[config.mk]
export PLATFORM = ihp-sg13g2
export DESIGN_NAME = rc4_sched_flat
export DESIGN_NICKNAME = d
export VERILOG_FILES = /design/src/rtl/rc4_pkg.sv /design/src/rtl/rc4_sched_if.sv /design/src/rtl/s_mem_mux.sv /design/src/rtl/rc4_sched.sv /design/src/flat_wrapper.sv
export SDC_FILE = /design/constraint.sdc
export NUM_CORES = 1
export LEC_CHECK = 0
export BUFFER_PORTS_ARGS = -buffer_cell sg13g2_buf_4
export CAP_MARGIN = 10
export CELL_PAD_IN_SITES_DETAIL_PLACEMENT = 1
export CELL_PAD_IN_SITES_GLOBAL_PLACEMENT = 1
export CORE_UTILIZATION = 35
export DETAILED_ROUTE_END_ITERATION = 6
export HOLD_SLACK_MARGIN = 0.12
export PLACE_DENSITY = 0.87
export SKIP_CTS_REPAIR_TIMING = 1
export SLEW_MARGIN = 20
export SYNTH_ARGS = -nofsm -noshare
export SYNTH_HDL_FRONTEND = slang
export SYNTH_SLANG_ARGS = --single-unit
[constraint.sdc]
create_clock -name clk -period 2.6 [get_ports clk]
set_clock_uncertainty 0.2 [all_clocks]
set_input_delay 0.13 -clock clk [delete_from_list [all_inputs] [get_ports clk]]
set_output_delay 0.13 -clock clk [all_outputs]
set_load 0.01 [all_outputs]
[src/rtl/rc4_pkg.sv]
// Shared types and widths for the RC4 phase sequencer and its S-memory arbiter.
package rc4_pkg;

  localparam int S_ADDR_W = 8;
  localparam int S_DATA_W = 8;
  localparam int KEY_W    = 24;

  typedef enum logic [3:0] {
    IDLE,
    INIT_RST,
    INIT_GO,
    INIT_WAIT,
    SHUF_RST,
    SHUF_GO,
    SHUF_WAIT,
    DEC_RST,
    DEC_GO,
    DEC_WAIT,
    DONE,
    FAIL
  } rc4_sched_state_t;

  typedef enum logic [1:0] {
    OWN_NONE,
    OWN_INIT,
    OWN_SHUF,
    OWN_DEC
  } rc4_owner_t;

  // Each engine owns the memory for its whole RST/GO/WAIT window.
  function automatic rc4_owner_t owner_of(input rc4_sched_state_t s);
    case (s)
      INIT_RST, INIT_GO, INIT_WAIT: return OWN_INIT;
      SHUF_RST, SHUF_GO, SHUF_WAIT: return OWN_SHUF;
      DEC_RST, DEC_GO, DEC_WAIT:    return OWN_DEC;
      default:                      return OWN_NONE;
    endcase
  endfunction

endpackage

[src/rtl/rc4_sched_if.sv]
// Bundle between the RC4 sequencer, the key/switch logic, the three phase engines and S-memory.
interface rc4_sched_if;
  import rc4_pkg::*;

  logic                start;
  logic [KEY_W-1:0]    key_in;
  logic [KEY_W-1:0]    key;
  logic                busy;
  logic                done;
  logic                fail;

  logic                init_rst;
  logic                shuf_rst;
  logic                dec_rst;
  logic                init_start;
  logic                shuf_start;
  logic                dec_start;
  logic                init_finish;
  logic                shuf_finish;
  logic                dec_finish;
  logic                dec_valid;

  logic [S_ADDR_W-1:0] init_addr;
  logic [S_ADDR_W-1:0] shuf_addr;
  logic [S_ADDR_W-1:0] dec_addr;
  logic [S_DATA_W-1:0] init_data;
  logic [S_DATA_W-1:0] shuf_data;
  logic [S_DATA_W-1:0] dec_data;
  logic                init_wren;
  logic                shuf_wren;
  logic                dec_wren;

  logic [S_ADDR_W-1:0] s_address;
  logic [S_DATA_W-1:0] s_data;
  logic                s_wren;
  logic [S_DATA_W-1:0] s_q;

  // The sequencer is the master; s_q bypasses it and goes straight to the engines.
  modport master (
    input  start, key_in,
    input  init_finish, shuf_finish, dec_finish, dec_valid,
    input  init_addr, shuf_addr, dec_addr,
    input  init_data, shuf_data, dec_data,
    input  init_wren, shuf_wren, dec_wren,
    output key, busy, done, fail,
    output init_rst, shuf_rst, dec_rst,
    output init_start, shuf_start, dec_start,
    output s_address, s_data, s_wren
  );

  modport slave (
    output start, key_in,
    output init_finish, shuf_finish, dec_finish, dec_valid,
    output init_addr, shuf_addr, dec_addr,
    output init_data, shuf_data, dec_data,
    output init_wren, shuf_wren, dec_wren,
    output s_q,
    input  key, busy, done, fail,
    input  init_rst, shuf_rst, dec_rst,
    input  init_start, shuf_start, dec_start,
    input  s_address, s_data, s_wren
  );

endinterface

[src/rtl/s_mem_mux.sv]
// Combinational owner-select of the engine requests onto the single-port S-memory.
module s_mem_mux
  import rc4_pkg::*;
(
  input  rc4_owner_t          owner,
  input  logic [S_ADDR_W-1:0] init_addr,
  input  logic [S_DATA_W-1:0] init_data,
  input  logic                init_wren,
  input  logic [S_ADDR_W-1:0] shuf_addr,
  input  logic [S_DATA_W-1:0] shuf_data,
  input  logic                shuf_wren,
  input  logic [S_ADDR_W-1:0] dec_addr,
  input  logic [S_DATA_W-1:0] dec_data,
  input  logic                dec_wren,
  output logic [S_ADDR_W-1:0] s_address,
  output logic [S_DATA_W-1:0] s_data,
  output logic                s_wren
);

  // With no owner the memory sees a quiet bus, so a stray engine write can never land.
  always_comb begin
    s_address = '0;
    s_data    = '0;
    s_wren    = 1'b0;
    case (owner)
      OWN_INIT: begin
        s_address = init_addr;
        s_data    = init_data;
        s_wren    = init_wren;
      end
      OWN_SHUF: begin
        s_address = shuf_addr;
        s_data    = shuf_data;
        s_wren    = shuf_wren;
      end
      OWN_DEC: begin
        s_address = dec_addr;
        s_data    = dec_data;
        s_wren    = dec_wren;
      end
      default: ;
    endcase
  end

endmodule

[src/rtl/rc4_sched.sv]
// RC4 phase sequencer: runs init -> shuffle -> decrypt and arbitrates S-memory.
// Optional key sweep over the low KEY_BITS of the secret is enabled with RC4_KEY_SWEEP_EN.
module rc4_sched
  import rc4_pkg::*;
#(
  parameter int KEY_BITS = 22
) (
  input logic         clk,
  input logic         rst,
  rc4_sched_if.master bus
);

  localparam logic [KEY_W-1:0] KEY_MASK = {KEY_W{1'b1}} >> (KEY_W - KEY_BITS);
  localparam logic [KEY_W-1:0] KEY_ONE  = {{(KEY_W-1){1'b0}}, 1'b1};

  rc4_sched_state_t state;
  rc4_owner_t       owner;
  logic [KEY_W-1:0] key;
  logic             busy;
  logic             done;
  logic             fail;
  logic             init_rst;
  logic             shuf_rst;
  logic             dec_rst;
  logic             init_start;
  logic             shuf_start;
  logic             dec_start;

  // Pulse outputs are set on the transition into their state, so they line up with it.
  always_ff @(posedge clk) begin
    if (rst) begin
      state      <= IDLE;
      key        <= '0;
      busy       <= 1'b0;
      done       <= 1'b0;
      fail       <= 1'b0;
      init_rst   <= 1'b0;
      shuf_rst   <= 1'b0;
      dec_rst    <= 1'b0;
      init_start <= 1'b0;
      shuf_start <= 1'b0;
      dec_start  <= 1'b0;
    end else begin
      init_rst   <= 1'b0;
      shuf_rst   <= 1'b0;
      dec_rst    <= 1'b0;
      init_start <= 1'b0;
      shuf_start <= 1'b0;
      dec_start  <= 1'b0;
      case (state)
        IDLE: begin
          if (bus.start) begin
            key      <= bus.key_in & KEY_MASK;
            busy     <= 1'b1;
            init_rst <= 1'b1;
            state    <= INIT_RST;
          end
        end
        INIT_RST: begin
          init_start <= 1'b1;
          state      <= INIT_GO;
        end
        INIT_GO: state <= INIT_WAIT;
        INIT_WAIT: begin
          if (bus.init_finish) begin
            shuf_rst <= 1'b1;
            state    <= SHUF_RST;
          end
        end
        SHUF_RST: begin
          shuf_start <= 1'b1;
          state      <= SHUF_GO;
        end
        SHUF_GO: state <= SHUF_WAIT;
        SHUF_WAIT: begin
          if (bus.shuf_finish) begin
            dec_rst <= 1'b1;
            state   <= DEC_RST;
          end
        end
        DEC_RST: begin
          dec_start <= 1'b1;
          state     <= DEC_GO;
        end
        DEC_GO: state <= DEC_WAIT;
        DEC_WAIT: begin
          if (bus.dec_finish) begin
            if (bus.dec_valid) begin
              busy  <= 1'b0;
              done  <= 1'b1;
              state <= DONE;
            end else begin
`ifdef RC4_KEY_SWEEP_EN
              // Upper key bits stay zero, so comparing the whole key against the mask is enough.
              if (key != KEY_MASK) begin
                key      <= key + KEY_ONE;
                init_rst <= 1'b1;
                state    <= INIT_RST;
              end else begin
                busy  <= 1'b0;
                fail  <= 1'b1;
                state <= FAIL;
              end
`else
              busy  <= 1'b0;
              fail  <= 1'b1;
              state <= FAIL;
`endif
            end
          end
        end
        default: ;
      endcase
    end
  end

  assign owner = owner_of(state);

  s_mem_mux u_mux (
    .owner     (owner),
    .init_addr (bus.init_addr),
    .init_data (bus.init_data),
    .init_wren (bus.init_wren),
    .shuf_addr (bus.shuf_addr),
    .shuf_data (bus.shuf_data),
    .shuf_wren (bus.shuf_wren),
    .dec_addr  (bus.dec_addr),
    .dec_data  (bus.dec_data),
    .dec_wren  (bus.dec_wren),
    .s_address (bus.s_address),
    .s_data    (bus.s_data),
    .s_wren    (bus.s_wren)
  );

  assign bus.key        = key;
  assign bus.busy       = busy;
  assign bus.done       = done;
  assign bus.fail       = fail;
  assign bus.init_rst   = init_rst;
  assign bus.shuf_rst   = shuf_rst;
  assign bus.dec_rst    = dec_rst;
  assign bus.init_start = init_start;
  assign bus.shuf_start = shuf_start;
  assign bus.dec_start  = dec_start;

endmodule
[src/flat_wrapper.sv]
// flat-port wrapper written by rule: the top's interface ports become plain ports
module rc4_sched_flat import rc4_pkg::*;
#(
  parameter int KEY_BITS = 22
)
  (clk, rst, bus_start, bus_key_in, bus_init_finish, bus_shuf_finish, bus_dec_finish, bus_dec_valid, bus_init_addr, bus_shuf_addr, bus_dec_addr, bus_init_data, bus_shuf_data, bus_dec_data, bus_init_wren, bus_shuf_wren, bus_dec_wren, bus_key, bus_busy, bus_done, bus_fail, bus_init_rst, bus_shuf_rst, bus_dec_rst, bus_init_start, bus_shuf_start, bus_dec_start, bus_s_address, bus_s_data, bus_s_wren);
  rc4_sched_if bus_i ();
  input logic clk;
  input logic rst;
  input wire logic [$bits(bus_i.start)-1:0] bus_start;
  input wire logic [$bits(bus_i.key_in)-1:0] bus_key_in;
  input wire logic [$bits(bus_i.init_finish)-1:0] bus_init_finish;
  input wire logic [$bits(bus_i.shuf_finish)-1:0] bus_shuf_finish;
  input wire logic [$bits(bus_i.dec_finish)-1:0] bus_dec_finish;
  input wire logic [$bits(bus_i.dec_valid)-1:0] bus_dec_valid;
  input wire logic [$bits(bus_i.init_addr)-1:0] bus_init_addr;
  input wire logic [$bits(bus_i.shuf_addr)-1:0] bus_shuf_addr;
  input wire logic [$bits(bus_i.dec_addr)-1:0] bus_dec_addr;
  input wire logic [$bits(bus_i.init_data)-1:0] bus_init_data;
  input wire logic [$bits(bus_i.shuf_data)-1:0] bus_shuf_data;
  input wire logic [$bits(bus_i.dec_data)-1:0] bus_dec_data;
  input wire logic [$bits(bus_i.init_wren)-1:0] bus_init_wren;
  input wire logic [$bits(bus_i.shuf_wren)-1:0] bus_shuf_wren;
  input wire logic [$bits(bus_i.dec_wren)-1:0] bus_dec_wren;
  output wire logic [$bits(bus_i.key)-1:0] bus_key;
  output wire logic [$bits(bus_i.busy)-1:0] bus_busy;
  output wire logic [$bits(bus_i.done)-1:0] bus_done;
  output wire logic [$bits(bus_i.fail)-1:0] bus_fail;
  output wire logic [$bits(bus_i.init_rst)-1:0] bus_init_rst;
  output wire logic [$bits(bus_i.shuf_rst)-1:0] bus_shuf_rst;
  output wire logic [$bits(bus_i.dec_rst)-1:0] bus_dec_rst;
  output wire logic [$bits(bus_i.init_start)-1:0] bus_init_start;
  output wire logic [$bits(bus_i.shuf_start)-1:0] bus_shuf_start;
  output wire logic [$bits(bus_i.dec_start)-1:0] bus_dec_start;
  output wire logic [$bits(bus_i.s_address)-1:0] bus_s_address;
  output wire logic [$bits(bus_i.s_data)-1:0] bus_s_data;
  output wire logic [$bits(bus_i.s_wren)-1:0] bus_s_wren;
  assign bus_i.start = bus_start;
  assign bus_i.key_in = bus_key_in;
  assign bus_i.init_finish = bus_init_finish;
  assign bus_i.shuf_finish = bus_shuf_finish;
  assign bus_i.dec_finish = bus_dec_finish;
  assign bus_i.dec_valid = bus_dec_valid;
  assign bus_i.init_addr = bus_init_addr;
  assign bus_i.shuf_addr = bus_shuf_addr;
  assign bus_i.dec_addr = bus_dec_addr;
  assign bus_i.init_data = bus_init_data;
  assign bus_i.shuf_data = bus_shuf_data;
  assign bus_i.dec_data = bus_dec_data;
  assign bus_i.init_wren = bus_init_wren;
  assign bus_i.shuf_wren = bus_shuf_wren;
  assign bus_i.dec_wren = bus_dec_wren;
  assign bus_key = bus_i.key;
  assign bus_busy = bus_i.busy;
  assign bus_done = bus_i.done;
  assign bus_fail = bus_i.fail;
  assign bus_init_rst = bus_i.init_rst;
  assign bus_shuf_rst = bus_i.shuf_rst;
  assign bus_dec_rst = bus_i.dec_rst;
  assign bus_init_start = bus_i.init_start;
  assign bus_shuf_start = bus_i.shuf_start;
  assign bus_dec_start = bus_i.dec_start;
  assign bus_s_address = bus_i.s_address;
  assign bus_s_data = bus_i.s_data;
  assign bus_s_wren = bus_i.s_wren;
  rc4_sched #(.KEY_BITS(KEY_BITS)) u_core (.clk(clk), .rst(rst), .bus(bus_i));
endmodule
==> metrics.yaml, run 1 <==
status:
  status: "complete, no violations"
global_route:
  antenna_found_initial: 0
  first_global_vias: 2257
  grt_max_degree: 9
  grt_overflow: 0
  grt_usage: 0.0787
  grt_pass1_wl_um: 16800
die:
  die-area_um2: 19400
  io_pins: 132
  initial_core_util: 0.360
  well_tap_count: 0
  core_um2: 10600
  die_w_um: 139
  die_y_um: 139
  rows: 27
place:
  gp_congestion: 0.551
  dpl.hpwl_um: 9510
  port_buffers: 127
  place_area_um2: 5820
pwr:
  total_power_mw: 1.67
  leakage_nw: 266
  ir_drop_v: 0.00246
  p_per_area_nw_per_um2: 260
cts:
  cts-buffers-inserted: 9
  cts_max_path_buffers: 2
  cts.clk_slew.worst_paths_ns: 0.04
  cts_tree: "built"
  cts-root-buf: "buf_4"
  cts.sinks: 37
  h-tree-depth: 3
  clk_latency_ns: 0.22
yosys:
  syn-cell-area_um2: 3810
  synth_cell_type_count: 31
  syn_inst: 240
  ys_ff_latch: 37
  synthFlopType: "dfrbpq_1"
  synth_warnings: 1
  synth_area_per_cell_um2: 15.9
  ys_seq_area_frac: 0.475
worst_setup_path:
  startpoint_type: "flip-flop"
  worstPathRequired_ns: 2.27
  crit_path_end_kind: "primary output"
  crit_fanout: 8
  arrival_ns: 1.44
  path_class: "reg -> out"
route:
  firstDrtPassIters: 4
  drc_errors: 0
  vias: 2295
  routed_wirelength_um: 12400
  vias_per_cell: 5.18
  ant_nets: 0
  wl_per_cell_um: 28.1
  initialDrtViolationCount: 170
sta:
  drv_fanout: 0
  rsz0062_at_grt: "no"
  min_period_ns: 1.77
  max-slew-margin-rel: 0.876
  fmax_mhz: 564
  setup_tns_ns: 0
  setup-violations-final: 0
  hold_slack_ns: 0.0894
  min_period_over_period: 0.682
  slew_violations: 0
  hold_viol: 0
  tightest_slew_ns: 0.310
final_layout:
  fin_area_um2: 6410
  final_common_cell: "buf_4"
  n_antenna_cell: 0
  drive_above_1_share: 0.316
  fin_nets: 524
  post-route-util: 0.605
  area_delta_synth_final_pct: 68.0
  fillCellCount: 723
  largest_register: "u_core.bus.key"
  largest_reg_flops: 22
  layout_common_cells: "136 x buf_4, 46 x nand2_1, 37 x dfrbpq_1, 37 x tiehi, 30 x a21oi_1"
hold_path:
  min_path_type: "reg -> reg"
run:
  max-cap-violations: 0
==> per-stage QoR <==
step,setup WS [ns],cells
2_1_floorplan,1.43,277
3_3_place_gp,1.03,404
3_5_place_dp,1.00,404
4_1_cts,0.842,416
5_1_grt,0.657,443
6_report,0.827,443
==> cells by family after synthesis <==
group	share of synthesized area
and+or+nand+nor	0.193
other	0.00381
DFF	0.475
buffers and inverters	0.103
muxes	0.0856
AOI/OAI and AO/OA	0.140
==> power by group <==
| group | switching [mW] | total [mW] | internal (mW) |
|---|---|---|---|
| Sequential | 0.0250 | 0.860 | 0.835 |
| Combinational | 0.238 | 0.535 | 0.297 |
| Clock | 0.141 | 0.271 | 0.130 |
| Total | 0.403 | 1.67 | 1.26 |
==> cell type report <==
class / count / area, um2 / area share
clock buffers: 9 / 131 / 0.0204
clock inverters: 3 / 16.3 / 0.00255
inverters: 22 / 132 / 0.0207
multi-input cells: 158 / 1590 / 0.249
flip-flops and latches: 37 / 1810 / 0.283
tie cells: 39 / 283 / 0.0442
repair buffers: 175 / 2440 / 0.380
==> per-layer routing <==
metal   part of all wire  global-route usage  wire [um]
Metal2              0.59               0.219       7330
Metal3              0.38               0.110       4680
Metal4             0.034                   0        422
Metal5            0.0011                   0         14
==> path summary, 6_finish.rpt <==
check / to / startpoint / cells past startpoint / slack (ns)
setup / recovery: bus_s_address[7] / u_core.owner[0] / 6 / 0.83
hold / removal: u_core.bus.fail / u_core.bus.fail / 2 / 0.09
hold reg to reg: u_core.bus.fail / u_core.bus.fail / 2 / 0.09
setup reg to reg: u_core.bus.key[13] / u_core.state[3] / 6 / 0.97
==> worst max-delay path, cell delays in order (launching register included) <==
cell and delay [ns]:
dfrbpq_1 0.24, buf_1 0.22, nor2b_2 0.22, buf_1 0.21, a22oi_1 0.14, inv_1 0.08, buf_4 0.12
==> Yosys cell counts (2+ instances only) <==
cell type / instances / area [um2]
a21oi_1: 30 / 272
buf_4: 2 / 29.0
a22oi_1: 17 / 184
nor2b_1: 3 / 27.2
nand3b_1: 2 / 25.4
buf_1: 8 / 58.1
o21ai_1: 4 / 36.3
nor2_1: 10 / 72.6
nor4_1: 2 / 21.8
and3_1: 2 / 25.4
buf_8: 5 / 118
buf_2: 6 / 54.4
nand2_1: 46 / 334
inv_1: 21 / 114
nand4_1: 5 / 54.4
and4_1: 2 / 29.0
nand2b_1: 2 / 18.1
nor3_1: 2 / 18.1
nand3_1: 2 / 18.1
a21o_1: 2 / 25.4
and2_1: 4 / 36.3
mux2_1: 18 / 327
dfrbpq_1: 37 / 1810
Note: power is estimated with default switching activity, not from simulation.
==> run 2, diff against run 1 <==
--- a/config.mk
+++ b/config.mk
@@ -9,10 +9,10 @@
 export CAP_MARGIN = 10
 export CELL_PAD_IN_SITES_DETAIL_PLACEMENT = 1
 export CELL_PAD_IN_SITES_GLOBAL_PLACEMENT = 1
-export CORE_UTILIZATION = 35
+export CORE_UTILIZATION = 31
 export DETAILED_ROUTE_END_ITERATION = 6
 export HOLD_SLACK_MARGIN = 0.12
-export PLACE_DENSITY = 0.87
+export PLACE_DENSITY = 0.82
 export SKIP_CTS_REPAIR_TIMING = 1
 export SLEW_MARGIN = 20
 export SYNTH_ARGS = -nofsm -noshare
==> constraint.sdc (replaced) <==
create_clock -name clk -period 1.4 [get_ports clk]
set_clock_uncertainty 0.2 [all_clocks]
set_input_delay 0.07 -clock clk [delete_from_list [all_inputs] [get_ports clk]]
set_output_delay 0.07 -clock clk [all_outputs]
set_load 0.01 [all_outputs]
==> metrics.yaml, run 2 (synthesis results as in run 1) <==
sta:
  setup-violations-final: 0  # unchanged
  tightest_slew_ns: 0.223  # -0.0871 ns
  min_period_ns: 1.31
  fmax_mhz: 764
  slew_violations: 0  # unchanged
  setup_tns_ns: 0  # unchanged
  hold_viol: 0  # unchanged
  max-slew-margin-rel: 0.911  # +0.0347
  min_period_over_period: 0.935
  setup_ws_ns: 0.0915  # -0.735 ns
  drv_fanout: 0  # unchanged
hold_path:
  hold_depth: 2  # unchanged
  holdPathEnd: "u_core.bus.done"
  min_path_type: "reg -> reg"
  hold_path_startpoint: "u_core.bus.done"
place:
  gp_congestion: 0.566  # +2.7%
  dpl.hpwl_um: 9470  # -0.42%
  place_inst: 410  # +1.5%
  dp_slack_ns: 0.0724  # -0.928 ns
  port_buffers: 127  # unchanged
pwr:
  seqPwrFrac: 0.514  # -0.002
  leakage_nw: 336  # +26%
  combPwrFrac: 0.332  # +0.011
  pwr-share-clk: 0.155  # -0.008
  p_int_mw: 2.40  # +90%
  p_switching_mw: 0.718  # +78%
  switching_share: 0.231  # -0.0115
  total_power_mw: 3.11  # +87%
  ir_drop_v: 0.00834  # +240%
  p_per_area_nw_per_um2: 476  # +83%
cts:
  cts_max_path_buffers: 2  # unchanged
  clk_latency_ns: 0.22  # about the same
  cts_tree: "built"
  h-tree-depth: 3  # unchanged
  cts-root-buf: "buf_4"
  cts.sinks: 37  # unchanged
  cts.clk_slew.worst_paths_ns: 0.04  # about the same
  cts-buffers-inserted: 9  # unchanged
final_layout:
  layout_common_cells: "140 x buf_4, 46 x nand2_1, 37 x tiehi"
  largest_reg_flops: 22  # unchanged
  post-route-util: 0.561  # -0.0449
  n_antenna_cell: 0  # unchanged
  area_delta_synth_final_pct: 71.7
  largest_register: "u_core.bus.key"
  drive_above_1_share: 0.341  # +0.0247
  fin_nets: 533  # +1.7%
  final_cells: 452  # +2.0%
  final_common_cell: "buf_4"
global_route:
  grt_max_degree: 9  # unchanged
  antenna_found_initial: 0  # unchanged
  first_global_vias: 2279  # +0.97%
  grt_overflow: 0  # unchanged
  grt_usage: 0.0706  # -0.00815
  grt_pass1_wl_um: 16500  # -1.5%
worst_setup_path:
  worstPathRequired_ns: 1.30  # -0.97 ns
  crit_path_end_kind: "flip-flop"
  r2r_end: "u_core.owner[0]"
  arrival_ns: 1.21  # -0.23 ns
  rrSetupSlack_ns: 0.09  # -0.88 ns
  startpoint_type: "flip-flop"
  path_class: "reg -> reg"
  reg2regPathDepth: 5  # -1
  crit_fanout: 8  # unchanged
  r2r-start: "u_core.state[1]"
die:
  core_um2: 11700  # +10%
  die_y_um: 146  # +4.7%
  well_tap_count: 0  # unchanged
  rows: 28  # +3.7%
  initial_core_util: 0.326  # -0.0340
  io_pins: 132  # unchanged
  die-area_um2: 21300  # +9.6%
  die_w_um: 146  # +4.7%
route:
  vias: 2218  # -3.4%
  drc_errors: 0  # unchanged
  wl_per_cell_um: 25.7  # -8.6%
  routed_wirelength_um: 11600  # -6.8%
  firstDrtPassIters: 4  # unchanged
  ant_nets: 0  # unchanged
  initialDrtViolationCount: 96  # -44%
  vias_per_cell: 4.91  # -5.3%
status:
  status: "complete, no violations"
run:
  max-cap-violations: 0  # unchanged
==> run 2: routing by layer <==
metal,routed length (um),track usage,up-vias
Metal5,21,0,-
Metal4,90,0,3
Metal3,4680,0.107,20
Metal2,6810,0.184,971
Metal1,-,-,1224
==> run 2: power by group through the flow <==
stage	Sequential (mW)	Combinational (mW)	Clock, mW
after floorplan	1.61	0.523	0
after global placement	1.61	0.938	0
after global routing	1.61	1.12	0.539
final	1.60	1.03	0.482
after detailed placement	1.61	0.963	0
after CTS	1.60	0.967	0.503
==> run 2: stage by stage <==
step / instance area [um2] / hold WS, ns
2_1_floorplan: 4080 / -0.0309
3_3_place_gp: 5890 / 0.0398
3_5_place_dp: 5890 / 0.0435
4_1_cts: 6040 / -0.200
5_1_grt: 6550 / 0.121
6_report: 6550 / 0.103
==> run 2: critical path: stages (launching register included) <==
cell and delay, ns:
dfrbpq_1 0.28, buf_2 0.15, nand4_1 0.14, a21o_1 0.17
or4_1 0.21, nand4_1 0.04
==> run 2: worst max path at each step <==
stage          slack [ns]            start            endpoint
6_report             0.09  u_core.state[1]     u_core.owner[0]
5_1_grt             -0.02  u_core.state[1]  u_core.bus.key[15]
4_1_cts             -0.05  u_core.owner[0]    bus_s_address[4]
3_5_place_dp         0.07  u_core.state[3]  u_core.bus.key[14]
3_3_place_gp         0.10  u_core.state[3]  u_core.bus.key[14]
2_1_floorplan        0.23  u_core.state[2]     u_core.owner[0]
==> run 2: cell type report <==
| cell class | instances | area, um2 |
|---|---|---|
| timing repair buffer | 184 | 2580 |
| clock buffer | 9 | 131 |
| fill | 780 | 5130 |
| clock inverter | 3 | 16.3 |
| tie | 39 | 283 |
| multi-input combinational | 158 | 1590 |
| inverter | 22 | 132 |
| sequential | 37 | 1810 |
